`src/rtl/uio_bus_arbiter.sv`:
```
// uio_bus_arbiter
//   Round-robin arbiter that shares the bidirectional uio pad bus between
//   NUM_REQ requesters. It runs one transaction at a time. A write drives
//   uio_out for DRIVE_CYCLES cycles. A read releases the bus for TURNAROUND
//   cycles and then captures uio_in.
//
// Ports
//   clk, rst          clock, synchronous active-high reset
//   req/req_wr        per-requester level request and direction (1=write),
//                     sampled only at the arbitration edge
//   req_wdata         write data, requester i on bits [8i+7:8i]
//   gnt               one-hot grant, held through the DONE cycle
//   done/rvalid       last-cycle pulse; rvalid only on reads
//   rdata             last captured uio_in
//   busy              transaction in progress
//   uio_in/out/oe     pad interface
module uio_bus_arbiter #(
    parameter int unsigned NUM_REQ      = 4,
    parameter int unsigned DRIVE_CYCLES = 1,
    parameter int unsigned TURNAROUND   = 1
) (
    input  logic                 clk,
    input  logic                 rst,
    input  logic [NUM_REQ-1:0]   req,
    input  logic [NUM_REQ-1:0]   req_wr,
    input  logic [8*NUM_REQ-1:0] req_wdata,
    output logic [NUM_REQ-1:0]   gnt,
    output logic                 done,
    output logic [7:0]           rdata,
    output logic                 rvalid,
    output logic                 busy,
    input  logic [7:0]           uio_in,
    output logic [7:0]           uio_out,
    output logic [7:0]           uio_oe
);

    localparam int unsigned IW   = $clog2(NUM_REQ);
    localparam int unsigned MAXC = (DRIVE_CYCLES > TURNAROUND) ? DRIVE_CYCLES : TURNAROUND;
    localparam int unsigned CW   = $clog2(MAXC + 1);

    localparam logic [CW-1:0] DRV_LAST  = CW'(DRIVE_CYCLES - 1);
    localparam logic [CW-1:0] TURN_LAST = CW'(TURNAROUND - 1);

    localparam logic [2:0] StIdle    = 3'd0;
    localparam logic [2:0] StDrive   = 3'd1;
    localparam logic [2:0] StTurn    = 3'd2;
    localparam logic [2:0] StCapture = 3'd3;
    localparam logic [2:0] StDone    = 3'd4;

    logic [2:0]         state_q, state_d;
    logic [CW-1:0]      cnt_q, cnt_d;
    logic [IW-1:0]      rr_ptr_q, rr_ptr_d;
    logic               wr_q, wr_d;
    logic [7:0]         out_q, out_d;
    logic [NUM_REQ-1:0] gnt_q, gnt_d;
    logic [7:0]         rdata_q, rdata_d;

    logic               found;
    logic [IW-1:0]      win;
    logic [7:0]         win_wdata;

    // Scan upward from rr_ptr+1, wrapping, so the last winner has lowest priority.
    always_comb begin
        int unsigned cand;
        found = 1'b0;
        win   = rr_ptr_q;
        for (int unsigned off = 1; off <= NUM_REQ; off++) begin
            cand = (32'(rr_ptr_q) + off) % NUM_REQ;
            if (!found && req[IW'(cand)]) begin
                found = 1'b1;
                win   = IW'(cand);
            end
        end
    end

    always_comb begin
        win_wdata = 8'h00;
        for (int unsigned i = 0; i < NUM_REQ; i++) begin
            if (IW'(i) == win) begin
                win_wdata = req_wdata[8*i +: 8];
            end
        end
    end

    always_comb begin
        state_d  = state_q;
        cnt_d    = cnt_q;
        rr_ptr_d = rr_ptr_q;
        wr_d     = wr_q;
        out_d    = out_q;
        gnt_d    = gnt_q;
        rdata_d  = rdata_q;
        case (state_q)
            StIdle: begin
                if (found) begin
                    rr_ptr_d = win;
                    gnt_d    = NUM_REQ'(1) << win;
                    wr_d     = req_wr[win];
                    cnt_d    = '0;
                    if (req_wr[win]) begin
                        // Pad output only changes when a new write is granted,
                        // so it holds the last driven value while released.
                        out_d   = win_wdata;
                        state_d = StDrive;
                    end else begin
                        state_d = StTurn;
                    end
                end
            end
            StDrive: begin
                if (cnt_q == DRV_LAST) begin
                    state_d = StDone;
                end else begin
                    cnt_d = cnt_q + CW'(1);
                end
            end
            StTurn: begin
                if (cnt_q == TURN_LAST) begin
                    state_d = StCapture;
                end else begin
                    cnt_d = cnt_q + CW'(1);
                end
            end
            StCapture: begin
                rdata_d = uio_in;
                state_d = StDone;
            end
            StDone: begin
                gnt_d   = '0;
                state_d = StIdle;
            end
            default: begin
                gnt_d   = '0;
                state_d = StIdle;
            end
        endcase
    end

    always_ff @(posedge clk) begin
        if (rst) begin
            state_q  <= StIdle;
            cnt_q    <= '0;
            rr_ptr_q <= IW'(NUM_REQ - 1);
            wr_q     <= 1'b0;
            out_q    <= 8'h00;
            gnt_q    <= '0;
            rdata_q  <= 8'h00;
        end else begin
            state_q  <= state_d;
            cnt_q    <= cnt_d;
            rr_ptr_q <= rr_ptr_d;
            wr_q     <= wr_d;
            out_q    <= out_d;
            gnt_q    <= gnt_d;
            rdata_q  <= rdata_d;
        end
    end

    assign uio_oe  = (state_q == StDrive) ? 8'hFF : 8'h00;
    assign uio_out = out_q;
    assign gnt     = gnt_q;
    assign done    = (state_q == StDone);
    assign rvalid  = (state_q == StDone) && !wr_q;
    assign rdata   = rdata_q;
    assign busy    = (state_q != StIdle);

endmodule

```
`config.mk`:
```
export PLATFORM = ihp-sg13g2
export DESIGN_NAME = uio_bus_arbiter
export DESIGN_NICKNAME = d
export VERILOG_FILES = /design/src/rtl/uio_bus_arbiter.sv
export SDC_FILE = /design/constraint.sdc
export NUM_CORES = 1
export LEC_CHECK = 0
export ABC_CLOCK_PERIOD_IN_PS = 1300
export BUFFER_PORTS_ARGS = -buffer_cell sg13g2_buf_2
export CAP_MARGIN = 20
export CORE_AREA = 18 18 111 114
export DETAILED_ROUTE_END_ITERATION = 16
export DIE_AREA = 0 0 129 132
export PLACE_DENSITY = 0.72
export SYNTH_ARGS = -nofsm -noshare
export SYNTH_HDL_FRONTEND = slang
export SYNTH_SLANG_ARGS = --single-unit
```
`constraint.sdc`:
```
create_clock -name clk -period 1.3 [get_ports clk]
set_clock_uncertainty 0.05 [all_clocks]
set_input_delay 0.39 -clock clk [delete_from_list [all_inputs] [get_ports clk]]
set_output_delay 0.39 -clock clk [all_outputs]
set_load 0.01 [all_outputs]
```
`ihp-sg13g2_excerpts/config.mk`:
```
# From ihp-sg13g2/config.mk (excerpt)
# A value set with ?= is a default, which the design's own settings replace.
export DONT_USE_CELLS += \
sg13g2_lgcp_1 \
sg13g2_sighold \
sg13g2_slgcp_1 \
sg13g2_dfrbp_2
export CORE_MARGIN ?= 17.5
export PLACE_DENSITY ?= 0.65
export MIN_ROUTING_LAYER    ?= Metal2
export MAX_ROUTING_LAYER    ?= Metal5
```
`ihp-sg13g2_excerpts/tech.lef`:
```
# From ihp-sg13g2/lef/sg13g2_tech.lef (excerpt)
LAYER Metal1
  TYPE ROUTING ;
  DIRECTION HORIZONTAL ;
  PITCH 0.42 ;
  WIDTH 0.16 ;
END Metal1
LAYER Metal2
  TYPE ROUTING ;
  DIRECTION VERTICAL ;
  PITCH 0.48 ;
  WIDTH 0.20 ;
END Metal2
LAYER Metal3
  TYPE ROUTING ;
  DIRECTION HORIZONTAL ;
  PITCH 0.42 ;
  WIDTH 0.20 ;
END Metal3
LAYER Metal4
  TYPE ROUTING ;
  DIRECTION VERTICAL ;
  PITCH 0.48 ;
  WIDTH 0.20 ;
END Metal4
LAYER Metal5
  TYPE ROUTING ;
  DIRECTION HORIZONTAL ;
  PITCH 0.42 ;
  WIDTH 0.20 ;
END Metal5
# From ihp-sg13g2/lef/sg13g2_stdcell.lef (excerpt)
SITE CoreSite
  CLASS CORE ;
  SIZE 0.48 BY 3.78 ;
END CoreSite
```
`ihp-sg13g2_excerpts/setRC.tcl`:
```
# From ihp-sg13g2/setRC.tcl (excerpt)
# Resistance in kohm and capacitance in pF, per um of wire. Final timing uses extracted values instead.
set_layer_rc -layer Metal2 -resistance 2.53519E-03 -capacitance 1.69121E-04
set_layer_rc -layer Metal3 -resistance 1.54329E-03 -capacitance 1.82832E-04
set_layer_rc -layer Metal4 -resistance 6.31424E-04 -capacitance 1.66454E-04
set_layer_rc -layer Metal5 -resistance 6.84051E-04 -capacitance 8.57431E-05
set_wire_rc -signal -resistance 2.07259E-03 -capacitance 1.73072E-04
set_wire_rc -clock -resistance 2.48603E-03 -capacitance 1.44812E-04
```
`ihp-sg13g2_excerpts/cells.lib`:
```
/* Excerpt of the cell library that the flow read, with its values unchanged. Cells: for some kinds
   of gate, the type with the most instances after synthesis of the first run. Some cells of the
   worst setup path after synthesis of the first run are included. Delay tables are given for some
   arcs of that path, cut to the rows and columns near its slews and loads. Where several tables fit
   an arc's edges, the slowest sets its delay; tables that set no delay on this path are left out.
   Further tables are examples, with their first few index points only. Everything else is left out.
   */
/* ihp-sg13g2/lib/sg13g2_stdcell_typ_1p20V_25C.lib */
library (sg13g2_stdcell_typ_1p20V_25C) {
  delay_model : table_lookup;
  capacitive_load_unit (1,pf);
  leakage_power_unit : "1pW";
  time_unit : "1ns";
  voltage_unit : "1V";
  nom_temperature : 25;
  nom_voltage : 1.2;
  operating_conditions (sg13g2_stdcell_typ_1p20V_25C) {
    process : 1;
    temperature : 25;
    voltage : 1.2;
  }
  lu_table_template (TIMING_DELAY_7x7ds1) {
    variable_1 : input_net_transition;
    variable_2 : total_output_net_capacitance;
  }
  power_lut_template (passive_POWER_7x1ds1) {
    variable_1 : input_transition_time;
  }
  cell (sg13g2_a21o_1) {
    area : 12.7008;
    pin (X) {
      direction : "output";
      function : "((A1*A2)+B1)";
      timing () {
        related_pin : "A2";
        timing_sense : positive_unate;
        timing_type : combinational;
        when : "!B1";
        cell_fall (TIMING_DELAY_7x7ds1) {
          index_1 ("0.0186, 0.0966");
          index_2 ("0.001, 0.0234");
          values ( \
            "0.100553, 0.165033", \
            "0.131804, 0.196942" \
          );
        }
      }
    }
    pin (A1) {
      direction : "input";
      capacitance : 0.00271758;
    }
    pin (A2) {
      direction : "input";
      capacitance : 0.00280734;
    }
    pin (B1) {
      direction : "input";
      capacitance : 0.00263163;
    }
  }
  cell (sg13g2_a21oi_1) {
    area : 9.072;
    cell_leakage_power : 114.477;
    pin (Y) {
      direction : "output";
      function : "!((A1*A2)+B1)";
    }
    pin (A1) {
      direction : "input";
      capacitance : 0.00301392;
    }
    pin (A2) {
      direction : "input";
      capacitance : 0.00304949;
    }
    pin (B1) {
      direction : "input";
      capacitance : 0.00287829;
    }
  }
  cell (sg13g2_and2_1) {
    area : 9.072;
    pin (X) {
      direction : "output";
      function : "(A*B)";
      timing () {
        related_pin : "B";
        timing_sense : positive_unate;
        timing_type : combinational;
        cell_rise (TIMING_DELAY_7x7ds1) {
          index_1 ("0.0186, 0.0966, 0.174");
          index_2 ("0.001, 0.0234");
          values ( \
            "0.0708644, 0.139707", \
            "0.101782, 0.171414", \
            "0.12286, 0.19369" \
          );
        }
      }
    }
    pin (A) {
      direction : "input";
      capacitance : 0.00254256;
    }
    pin (B) {
      direction : "input";
      capacitance : 0.00253612;
    }
  }
  cell (sg13g2_buf_1) {
    area : 7.2576;
    cell_leakage_power : 110.317;
    pin (X) {
      direction : "output";
      function : "A";
    }
    pin (A) {
      direction : "input";
      capacitance : 0.00226339;
    }
  }
  cell (sg13g2_buf_4) {
    area : 14.5152;
    pin (X) {
      direction : "output";
      function : "A";
      timing () {
        related_pin : "A";
        timing_sense : positive_unate;
        timing_type : combinational;
        cell_rise (TIMING_DELAY_7x7ds1) {
          index_1 ("0.0186, 0.0966");
          index_2 ("0.001, 0.0936");
          values ( \
            "0.0708627, 0.146472", \
            "0.112562, 0.189354" \
          );
        }
      }
    }
    pin (A) {
      direction : "input";
      capacitance : 0.00370215;
    }
  }
  cell (sg13g2_dfrbpq_1) {
    area : 48.9888;
    cell_leakage_power : 510.516;
    pin (Q) {
      direction : "output";
      function : "IQ";
    }
    pin (CLK) {
      direction : "input";
      capacitance : 0.00276968;
      internal_power () {
        rise_power (passive_POWER_7x1ds1) {
          index_1 ("0.0186, 0.0966, 0.174");
          values ( \
            "0.0110468, 0.0106605, 0.0106869" \
          );
        }
      }
    }
    pin (D) {
      direction : "input";
      capacitance : 0.00141962;
    }
    pin (RESET_B) {
      direction : "input";
      capacitance : 0.00508666;
    }
    ff (IQ,IQN) {
      clear : "RESET_B'";
      clocked_on : "CLK";
      next_state : "D";
    }
  }
  cell (sg13g2_mux4_1) {
    area : 38.1024;
    pin (X) {
      direction : "output";
      function : "(A0*(!S0*!S1))+(A1*(S0*!S1))+(A2*(!S0*S1))+(A3*(S0*S1))";
      timing () {
        related_pin : "S0";
        timing_sense : negative_unate;
        timing_type : combinational;
        when : "(A2 * !A3 * S1)";
        cell_fall (TIMING_DELAY_7x7ds1) {
          index_1 ("0.0186, 0.0966, 0.174");
          index_2 ("0.001, 0.0234, 0.039");
          values ( \
            "0.194835, 0.275779, 0.316005", \
            "0.234428, 0.315231, 0.355565", \
            "0.259685, 0.3404, 0.380296" \
          );
        }
      }
    }
    pin (A0) {
      direction : "input";
      capacitance : 0.0027824;
    }
    pin (A1) {
      direction : "input";
      capacitance : 0.00275974;
    }
    pin (A2) {
      direction : "input";
      capacitance : 0.00278105;
    }
    pin (A3) {
      direction : "input";
      capacitance : 0.00284281;
    }
    pin (S0) {
      direction : "input";
      capacitance : 0.00824878;
    }
    pin (S1) {
      direction : "input";
      capacitance : 0.00501805;
    }
  }
  cell (sg13g2_nand2_1) {
    area : 7.2576;
    cell_leakage_power : 81.2456;
    pin (Y) {
      direction : "output";
      function : "!(A*B)";
    }
    pin (A) {
      direction : "input";
      capacitance : 0.00288593;
    }
    pin (B) {
      direction : "input";
      capacitance : 0.00297812;
    }
  }
  cell (sg13g2_nand3_1) {
    area : 9.072;
    pin (Y) {
      direction : "output";
      function : "!(A*B*C)";
      timing () {
        related_pin : "B";
        timing_sense : negative_unate;
        timing_type : combinational;
        cell_rise (TIMING_DELAY_7x7ds1) {
          index_1 ("0.0186, 0.0966, 0.174");
          index_2 ("0.001, 0.0234");
          values ( \
            "0.0295372, 0.0930953", \
            "0.057047, 0.136423", \
            "0.0721303, 0.171405" \
          );
        }
      }
    }
    pin (A) {
      direction : "input";
      capacitance : 0.00287977;
    }
    pin (B) {
      direction : "input";
      capacitance : 0.00300949;
    }
    pin (C) {
      direction : "input";
      capacitance : 0.00297917;
    }
  }
  cell (sg13g2_o21ai_1) {
    area : 9.072;
    cell_leakage_power : 126.64;
    pin (Y) {
      direction : "output";
      function : "!((A1+A2)*B1)";
      timing () {
        related_pin : "A2";
        timing_sense : negative_unate;
        timing_type : combinational;
        cell_rise (TIMING_DELAY_7x7ds1) {
          index_1 ("0.0186, 0.0966");
          index_2 ("0.001, 0.0234");
          values ( \
            "0.0584838, 0.216364", \
            "0.0878974, 0.251992" \
          );
        }
      }
    }
    pin (A1) {
      direction : "input";
      capacitance : 0.00337155;
    }
    pin (A2) {
      direction : "input";
      capacitance : 0.0033406;
    }
    pin (B1) {
      direction : "input";
      capacitance : 0.00320963;
    }
  }
}
```
== Cells and area after synthesis of the first run, for the excerpt's cell types ==
Cells by type
  dfrbpq_1: count 26, area of all instances 1273.7 sq um
  a21oi_1: count 23, area of all instances 208.7 sq um
  nand2_1: count 23, area of all instances 166.9 sq um
  nand3_1: count 11, area of all instances 99.8 sq um
  o21ai_1: count 11, area of all instances 99.8 sq um
  buf_1: count 11, area of all instances 79.8 sq um
  mux4_1: count 9, area of all instances 342.9 sq um
  buf_4: count 4, area of all instances 58.1 sq um
  a21o_1: count 3, area of all instances 38.1 sq um
  and2_1: count 3, area of all instances 27.2 sq um
  types not in the excerpt (19): count 50, area of all instances 515.1 sq um
  total: count 174, area of all instances 2910.1 sq um

== Slew, load and delay along the worst setup path after synthesis of the first run ==
OpenSTA, ideal clock, no wires.
Launch
  path type: input-to-reg
  input arrival: 0.3900 ns
Arcs
  a21o_1: arc A2 -> X, edge in and out fall -> fall, input slew 0.0000 ns, fanout 1, load 0.0029 pF, arc delay 0.0986 ns, arrival at the output 0.4886 ns
  nand3_1: arc B -> Y, edge in and out fall -> rise, input slew 0.0271 ns, fanout 1, load 0.0039 pF, arc delay 0.0409 ns, arrival at the output 0.5294 ns
  buf_4: arc A -> X, edge in and out rise -> rise, input slew 0.0436 ns, fanout 10, load 0.0289 pF, arc delay 0.1071 ns, arrival at the output 0.6366 ns
  and2_1: arc B -> X, edge in and out rise -> rise, input slew 0.0465 ns, fanout 1, load 0.0039 pF, arc delay 0.0907 ns, arrival at the output 0.7273 ns
  buf_4: arc A -> X, edge in and out rise -> rise, input slew 0.0313 ns, fanout 4, load 0.0325 pF, arc delay 0.1034 ns, arrival at the output 0.8307 ns
  mux4_1: arc S0 -> X, edge in and out rise -> fall, input slew 0.0494 ns, fanout 2, load 0.0062 pF, arc delay 0.2291 ns, arrival at the output 1.0598 ns
  o21ai_1: arc A2 -> Y, edge in and out fall -> rise, input slew 0.0482 ns, fanout 1, load 0.0026 pF, arc delay 0.0810 ns, arrival at the output 1.1408 ns
  and2_1: arc B -> X, edge in and out rise -> rise, input slew 0.0668 ns, fanout 1, load 0.0014 pF, arc delay 0.0912 ns, arrival at the output 1.2321 ns
At the end point
  arrival: 1.2321 ns
  required time: 1.1337 ns
  path slack: -0.0984 ns

==> results of run 1 <==
## flip-flops by register name (all words and copies together) (netlist names)
signal    cells
gnt           4
rdata         8
rr_ptr_q      2
state_q       3
uio_out       8
wr_q          1
## kinds of logic after synthesis
family / synth area share (%)
AO/OA/AOI/OAI: 13.4
other: 0.249
AND/OR/NAND/NOR: 20.9
multiplexers: 14.3
buffers and inverters: 7.42
flip-flops: 43.8
## through the flow
| step | power, W | TNS [ps] | hold WS [ps] |
|---|---|---|---|
| final | 0.00402 | -2.77 | 253 |
| after global routing | 0.00425 | -593 | 268 |
| after CTS | 0.00367 | 0 | 254 |
| after detailed placement | 0.00326 | -2520 | 240 |
| after global placement | 0.00323 | -2080 | 233 |
| after floorplan | 0.00274 | -333 | 228 |
## how the worst max path moves through the flow
stage,endpoint,cells after the start,start
floorplan,state_q[1]$_SDFFE_PP0P_,8,req[0]
global placement,state_q[1]$_SDFFE_PP0P_,9,req[2]
detailed placement,state_q[1]$_SDFFE_PP0P_,9,req[2]
CTS,rvalid,5,state_q[1]$_SDFFE_PP0P_
global route,uio_out[3]$_SDFFE_PP0P_,9,rr_ptr_q[1]$_SDFFE_PP1P_
finish,uio_out[3]$_SDFFE_PP0P_,10,req[1]
## Yosys cell counts
library cell	instances	area, um^2
sg13g2_a22oi_1	4	43.4
sg13g2_nor3_1	4	36.3
sg13g2_and4_1	2	29.0
sg13g2_or4_1	1	14.5
sg13g2_nand3b_1	2	25.4
sg13g2_a21o_1	3	38.1
sg13g2_nand2_1	23	167
sg13g2_mux4_1	9	343
sg13g2_nor2_2	1	10.9
sg13g2_buf_8	1	23.6
sg13g2_or3_1	1	12.7
sg13g2_or2_1	2	18.1
sg13g2_nor3_2	1	16.3
sg13g2_buf_4	4	58.1
sg13g2_o21ai_1	11	99.8
sg13g2_a21oi_1	23	209
sg13g2_tiehi	1	7.26
sg13g2_and2_1	3	27.2
sg13g2_dfrbpq_1	26	1270
sg13g2_inv_1	5	27.2
sg13g2_mux2_1	4	72.6
sg13g2_nand3_1	11	99.8
sg13g2_nand4_1	2	21.8
sg13g2_buf_2	3	27.2
sg13g2_nand2b_1	3	27.2
sg13g2_nor2b_1	2	18.1
sg13g2_nor4_1	1	10.9
sg13g2_buf_1	11	79.8
sg13g2_nor2_1	10	72.6
## worst reg2reg max path, delay by kind of cell (launching register included)
family	cells	stage delay, ps
simple gates	2	160
mux	1	200
compound gates	3	240
flops	1	220
buf+inv	3	290
## layer usage
layer,vias up,share of wire [%],global-route usage (%),wire (um)
Metal1,877,-,-,-
Metal2,687,55,14.0,3930
Metal3,18,43,8.55,3070
Metal4,0,1.4,0,97
Metal5,-,0,0,0
## cell type report
cell class	count	area (um^2)	share of cell area, %
clock buffers	5	72.6	1.66
multi-input cells	123	1460	33.4
flip-flops and latches	26	1280	29.2
clock inverters	2	10.9	0.249
tie cells	26	189	4.31
inverters	5	39.9	0.912
repair buffers	115	1330	30.3
## power breakdown
group | switching [W] | total, W | internal, W
combinational | 0.000895 | 0.00218 | 0.00129
sequential | 0.0000991 | 0.00152 | 0.00142
clock | 0.000170 | 0.000317 | 0.000147
## timing repair
item / 4_1_cts / 5_1_grt
setup buffers: 0 / 7
endpoints found under the setup margin: 20 / 20
hold buffers: 0 / 0
pin swaps: 0 / 15
gates resized for setup: 13 / 33
## placed cells by master (no fill, tap or decap)
cell              n
sg13g2_buf_2     72
sg13g2_tiehi     26
sg13g2_dfrbpq_1  23
sg13g2_nand2_1   21
sg13g2_a21oi_1   20
sg13g2_buf_8     19
sg13g2_buf_1     17
sg13g2_buf_4     12
sg13g2_nand3_1   11
sg13g2_o21ai_1   11
sg13g2_mux4_1     9
sg13g2_nor2_1     9
sg13g2_inv_1      6
sg13g2_a22oi_1    4
sg13g2_nor3_2     3
sg13g2_and2_1     3
sg13g2_nand2b_1   3
sg13g2_a21o_1     3
sg13g2_a21oi_2    3
sg13g2_mux2_2     3
sg13g2_dfrbpq_2   3
sg13g2_nor2_2     2
sg13g2_nor2b_1    2
sg13g2_nor3_1     2
sg13g2_nand3b_1   2
sg13g2_nand4_1    2
sg13g2_nand2_2    2
sg13g2_and4_1     2
sg13g2_or2_1      2
sg13g2_inv_8      1
sg13g2_or3_1      1
sg13g2_nor4_1     1
sg13g2_or4_1      1
sg13g2_mux2_1     1
==> run_summary.xml, run 1 <==
<?xml version="1.0" encoding="UTF-8"?>
<metrics>
  <group name="layout">
    <metric name="stdcell_area" unit="mm^2">0.00438</metric>
    <metric name="flow.area_growth_from_synthesis" unit="%">50.4</metric>
    <metric name="layoutNonFillerInstCount" unit="">302</metric>
    <metric name="num-nets-final" unit="">352</metric>
    <metric name="final.fill_count" unit="">525</metric>
    <metric name="n_antenna_cell" unit="">0</metric>
    <metric name="drive_gt1_share" unit="%">39.7</metric>
    <metric name="finalCoreUtilization" unit="%">50.0</metric>
  </group>
  <group name="route">
    <metric name="drt-vias-per-instance" unit="">5.24</metric>
    <metric name="drt_wl_total" unit="um">7090</metric>
    <metric name="antenna_left" unit="">0</metric>
    <metric name="drt-wirelength-per-cell" unit="um">23.5</metric>
    <metric name="drc_errors" unit="">0</metric>
    <metric name="drt_pass1_iterations" unit="">4</metric>
    <metric name="routed-via-count" unit="">1582</metric>
    <metric name="detail_route.iter0.violations" unit="">59</metric>
  </group>
  <group name="critical_path">
    <metric name="path_cells" unit="">buf_4 &gt; a21o_1 &gt; nand3_1 &gt; buf_4 &gt; buf_4 &gt; a21oi_2 &gt; mux2_2 &gt; buf_8 &gt; o21ai_1 &gt; a21oi_1</metric>
    <metric name="r2r_slack" unit="ps">20</metric>
    <metric name="timing.critical_path.max_delay_family" unit="">buffers and inverters</metric>
    <metric name="cp_common_cell" unit="">sg13g2_buf_4</metric>
    <metric name="crit_slowest_cell" unit="">sg13g2_mux2_2</metric>
    <metric name="setup.worst_path.end_class" unit="">flip-flop</metric>
    <metric name="cp_max_fo" unit="">6</metric>
    <metric name="critPathKind" unit="">input port to flip-flop</metric>
    <metric name="path_buf_inv" unit="">4</metric>
    <metric name="cp_data_arrival_time" unit="ps">1330</metric>
    <metric name="timing.critical_path.slowest_cell_delay" unit="ps">170</metric>
    <metric name="worst_r2r_endpoint" unit="">uio_out[3]$_SDFFE_PP0P_</metric>
    <metric name="reg2regPathDepth" unit="">9</metric>
    <metric name="startpoint_type" unit="">input port</metric>
    <metric name="timing.rr.start" unit="">rr_ptr_q[1]$_SDFFE_PP1P_</metric>
    <metric name="data_required_time_of_the_worst_path" unit="ps">1320</metric>
  </group>
  <group name="timing">
    <metric name="setup_ws" unit="ps">-2.77</metric>
    <metric name="worst_pin_slew" unit="ps">325</metric>
    <metric name="timing.final.setup_violations" unit="">1</metric>
    <metric name="hold_viol" unit="">0</metric>
    <metric name="slew_viol_final" unit="">0</metric>
    <metric name="max-slew-margin-rel" unit="%">87.1</metric>
    <metric name="min_period_over_period" unit="%">100</metric>
    <metric name="rsz_0062_raised_after_global_routing" unit="">true</metric>
    <metric name="fanout_violations" unit="">0</metric>
    <metric name="fmax" unit="GHz">0.768</metric>
    <metric name="fin_crit" unit="ps">1300</metric>
  </group>
  <group name="logic_synthesis">
    <metric name="synthCells" unit="">174</metric>
    <metric name="postSynthRegisterBits" unit="">26</metric>
    <metric name="ys_seq_area_share" unit="%">43.8</metric>
    <metric name="ys.warnings.count" unit="">1</metric>
    <metric name="syn_avg_cell_area" unit="um^2">16.7</metric>
    <metric name="synth.distinct_cells" unit="">29</metric>
    <metric name="syn-cell-area" unit="mm^2">0.00291</metric>
  </group>
  <group name="floorplan">
    <metric name="initial_core_util" unit="%">33.2</metric>
    <metric name="die-height" unit="um">132</metric>
    <metric name="die_w" unit="um">129</metric>
    <metric name="die_area" unit="mm^2">0.0170</metric>
    <metric name="placeableCoreArea" unit="mm^2">0.00875</metric>
    <metric name="top_level_ports" unit="">81</metric>
    <metric name="tap-cell-count" unit="">0</metric>
    <metric name="placement_rows" unit="">25</metric>
  </group>
  <group name="clock_network">
    <metric name="cts_tree" unit="">built</metric>
    <metric name="ctsLongestPathBuffers" unit="">2</metric>
    <metric name="cts_sinks" unit="">26</metric>
    <metric name="cts_max_level" unit="">2</metric>
    <metric name="cts_inserted_buffers" unit="">5</metric>
    <metric name="clk_latency" unit="ps">190</metric>
    <metric name="clock_tree.root_cell" unit="">sg13g2_buf_4</metric>
    <metric name="cts.clk_slew.worst_paths" unit="ps">50</metric>
  </group>
  <group name="hold_path">
    <metric name="hold_path_startpoint" unit="">rdata[6]$_SDFFE_PP0P_</metric>
    <metric name="hold_path_class" unit="">flip-flop to flip-flop</metric>
    <metric name="worstHoldEndpoint" unit="">rdata[6]$_SDFFE_PP0P_</metric>
    <metric name="worstHoldPathCells" unit="">2</metric>
  </group>
  <group name="run_status">
    <metric name="violated_checks" unit="">setup timing</metric>
    <metric name="outcome" unit="">finished with violations</metric>
  </group>
  <group name="grt">
    <metric name="first_global_vias" unit="">1642</metric>
    <metric name="overflow" unit="">0</metric>
    <metric name="global_route_wire_length_before_repair" unit="um">10500</metric>
    <metric name="antenna_violations_before_repair" unit="">0</metric>
    <metric name="global_route.usage.total" unit="%">5.50</metric>
    <metric name="grt_start_max_net_pins" unit="">9</metric>
  </group>
  <group name="pwr">
    <metric name="leakage" unit="nW">302</metric>
    <metric name="power_density" unit="mW/mm^2">917</metric>
    <metric name="irDropWorstVdd" unit="uV">4790</metric>
  </group>
  <group name="place">
    <metric name="place_worst_setup_slack" unit="ps">-239</metric>
    <metric name="placed_area" unit="mm^2">0.00391</metric>
    <metric name="gp_congestion" unit="">0.530</metric>
    <metric name="dp.final_hpwl" unit="um">5910</metric>
    <metric name="dpl.cell_count" unit="">288</metric>
    <metric name="portBuffers" unit="">80</metric>
  </group>
  <group name="job">
    <metric name="drv.max_cap_violation_count" unit="">0</metric>
  </group>
</metrics>
Note: power is estimated with default switching activity, not from simulation.
==> inputs of run 2 (changes only) <==
Settings changed: REMOVE_ABC_BUFFERS from default to 1.
==> run 2 against run 1 <==
Compared with the run above:
- the flow now finishes without violations
- die area stayed put
- final area is 6.5% lower
- non-clock buffer count is 3 higher
- sequential share of layout area is 2.0 points higher
- first-iteration DRC count is 15% higher
- core utilization is 3.3 points lower
- register-to-register slack hardly changed
- critical path type unchanged
- highest routed layer unchanged
==> run_summary.xml, run 2 (synthesis gave the netlist of run 1 again) <==
<?xml version="1.0" encoding="UTF-8"?>
<metrics>
  <group name="clock_network">
    <metric name="cts_sinks" unit="">26</metric>
    <metric name="cts_tree" unit="">built</metric>
    <metric name="ctsLongestPathBuffers" unit="">2</metric>
    <metric name="cts.clk_slew.worst_paths" unit="ps">50</metric>
    <metric name="cts_hold_buffers" unit="">0</metric>
    <metric name="clk_latency" unit="ps">200</metric>
    <metric name="cts_inserted_buffers" unit="">5</metric>
    <metric name="clock_tree.root_cell" unit="">sg13g2_buf_4</metric>
    <metric name="cts_max_level" unit="">2</metric>
  </group>
  <group name="pwr">
    <metric name="power_density" unit="mW/mm^2">896</metric>
    <metric name="leakage" unit="nW">306</metric>
    <metric name="irDropWorstVdd" unit="uV">7620</metric>
    <metric name="power" unit="W">0.00367</metric>
  </group>
  <group name="timing">
    <metric name="max-slew-margin-rel" unit="%">88.5</metric>
    <metric name="fanout_violations" unit="">0</metric>
    <metric name="fmax" unit="GHz">0.770</metric>
    <metric name="fin_crit" unit="ps">1300</metric>
    <metric name="fin_worst_hold_slack" unit="ps">254</metric>
    <metric name="min_period_over_period" unit="%">99.9</metric>
    <metric name="timing.final.setup_violations" unit="">0</metric>
    <metric name="hold_viol" unit="">0</metric>
    <metric name="slew_viol_final" unit="">0</metric>
    <metric name="worst_pin_slew" unit="ps">290</metric>
    <metric name="rsz_0062_raised_after_global_routing" unit="">true</metric>
  </group>
  <group name="hold_path">
    <metric name="hold_path_class" unit="">flip-flop to flip-flop</metric>
    <metric name="hold_path_startpoint" unit="">rdata[0]$_SDFFE_PP0P_</metric>
    <metric name="worstHoldPathCells" unit="">2</metric>
    <metric name="worstHoldEndpoint" unit="">rdata[0]$_SDFFE_PP0P_</metric>
  </group>
  <group name="critical_path">
    <metric name="setup.worst_path.end_class" unit="">flip-flop</metric>
    <metric name="critPathKind" unit="">input port to flip-flop</metric>
    <metric name="data_required_time_of_the_worst_path" unit="ps">1330</metric>
    <metric name="startpoint_type" unit="">input port</metric>
    <metric name="reg2regPathDepth" unit="">9</metric>
    <metric name="timing.rr.start" unit="">rr_ptr_q[1]$_SDFFE_PP1P_</metric>
    <metric name="cp_data_arrival_time" unit="ps">1320</metric>
    <metric name="worst_r2r_endpoint" unit="">uio_out[5]$_SDFFE_PP0P_</metric>
    <metric name="cp_max_fo" unit="">5</metric>
    <metric name="r2r_slack" unit="ps">10</metric>
  </group>
  <group name="layout">
    <metric name="flow.area_growth_from_synthesis" unit="%">40.6</metric>
    <metric name="n_antenna_cell" unit="">0</metric>
    <metric name="final.fill_count" unit="">563</metric>
    <metric name="drive_gt1_share" unit="%">36.4</metric>
    <metric name="num-nets-final" unit="">355</metric>
    <metric name="most-common-layout-cells" unit="">91 x sg13g2_buf_2, 26 x sg13g2_tiehi, 23 x sg13g2_nand2_1, 23 x sg13g2_a21oi_1, 23 x sg13g2_dfrbpq_1</metric>
    <metric name="mostFrequentLayoutCell" unit="">sg13g2_buf_2</metric>
    <metric name="final-seq-area" unit="mm^2">0.00128</metric>
    <metric name="multi_input_comb_area" unit="mm^2">0.00143</metric>
  </group>
  <group name="floorplan">
    <metric name="placeableCoreArea" unit="mm^2">0.00875</metric>
    <metric name="initial_core_util" unit="%">33.2</metric>
    <metric name="die_w" unit="um">129</metric>
    <metric name="die_area" unit="mm^2">0.0170</metric>
    <metric name="placement_rows" unit="">25</metric>
    <metric name="top_level_ports" unit="">81</metric>
    <metric name="die-height" unit="um">132</metric>
    <metric name="tap-cell-count" unit="">0</metric>
  </group>
  <group name="route">
    <metric name="routed-via-count" unit="">1532</metric>
    <metric name="detail_route.iter0.violations" unit="">68</metric>
    <metric name="metal2Wirelength" unit="um">4220</metric>
    <metric name="drt-vias-per-instance" unit="">5.02</metric>
    <metric name="antenna_left" unit="">0</metric>
    <metric name="metal4WireLength" unit="um">120</metric>
    <metric name="drc_errors" unit="">0</metric>
    <metric name="drt-wirelength-per-cell" unit="um">23.5</metric>
    <metric name="highest_layer" unit="">Metal4</metric>
    <metric name="drt_pass1_iterations" unit="">4</metric>
    <metric name="routed_wire_length_on_metal3" unit="um">2820</metric>
    <metric name="drt_wl_total" unit="um">7170</metric>
  </group>
  <group name="place">
    <metric name="gp_congestion" unit="">0.498</metric>
    <metric name="dp.final_hpwl" unit="um">6170</metric>
    <metric name="portBuffers" unit="">80</metric>
  </group>
  <group name="grt">
    <metric name="first_global_vias" unit="">1646</metric>
    <metric name="overflow" unit="">0</metric>
    <metric name="grt_start_max_net_pins" unit="">9</metric>
    <metric name="global_route_wire_length_before_repair" unit="um">10800</metric>
    <metric name="global_route.usage.total" unit="%">5.66</metric>
    <metric name="antenna_violations_before_repair" unit="">0</metric>
  </group>
  <group name="job">
    <metric name="drv.max_cap_violation_count" unit="">0</metric>
  </group>
  <group name="run_status">
    <metric name="outcome" unit="">completed</metric>
  </group>
</metrics>
run 2: layer usage:
layer   up-vias  track usage (%)
Metal2      631             14.7
Metal5        -                0
Metal3       23             8.40
Metal4        0            0.135
Metal1      878                -
run 2: critical path, stage by stage:
cell and delay (ps):
sg13g2_buf_2 80, sg13g2_nor4_1 180, sg13g2_buf_2 130, sg13g2_nor2_2 40, sg13g2_and4_1 100, sg13g2_mux2_1 130
sg13g2_buf_4 90, sg13g2_o21ai_1 90, sg13g2_a21oi_1 90
run 2: worst max-delay path by stage:
stage	from	end	slack [ps]	cells past startpoint
final	req[1]	uio_out[5]$_SDFFE_PP0P_	2	9
after global routing	rr_ptr_q[1]$_SDFFE_PP1P_	uio_out[6]$_SDFFE_PP0P_	-100	9
after CTS	rr_ptr_q[1]$_SDFFE_PP1P_	uio_out[5]$_SDFFE_PP0P_	1	9
after detailed placement	req[2]	uio_out[5]$_SDFFE_PP0P_	-290	9
after global placement	req[3]	uio_out[6]$_SDFFE_PP0P_	-220	8
after floorplan	req[2]	uio_out[0]$_SDFFE_PP0P_	-830	6
run 2: metrics by stage:
stage	util (%)	setup WS, ps	cells	setup TNS [ps]	area (um^2)
4_1_cts	46.2	1.19	303	0	4050
3_5_place_dp	44.8	-292	295	-2870	3920
2_1_floorplan	-	-829	180	-12830	2900
3_3_place_gp	44.8	-224	295	-2390	3920
6_report	46.8	1.67	305	0	4090
5_1_grt	46.8	-104	305	-716	4090
run 2: power breakdown:
group | internal [W] | switching [W]
clock | 0.000147 | 0.000177
combinational | 0.000995 | 0.000818
sequential | 0.00142 | 0.000110
run 2: timing repair:
| action | CTS | global route |
|---|---|---|
| pin swaps | 6 | 18 |
| resized for setup | 14 | 5 |
| setup endpoints to repair | 18 | 19 |
| setup buffers | 2 | 2 |
run 2: area by class of cell:
cell class                 instances  share of cell area, %
clock buffer                       5                   1.77
timing repair buffer             118                   26.5
inverter                           5                  0.665
clock inverter                     2                  0.266
sequential                        26                   31.2
multi-input combinational        123                   34.9
tie                               26                   4.61
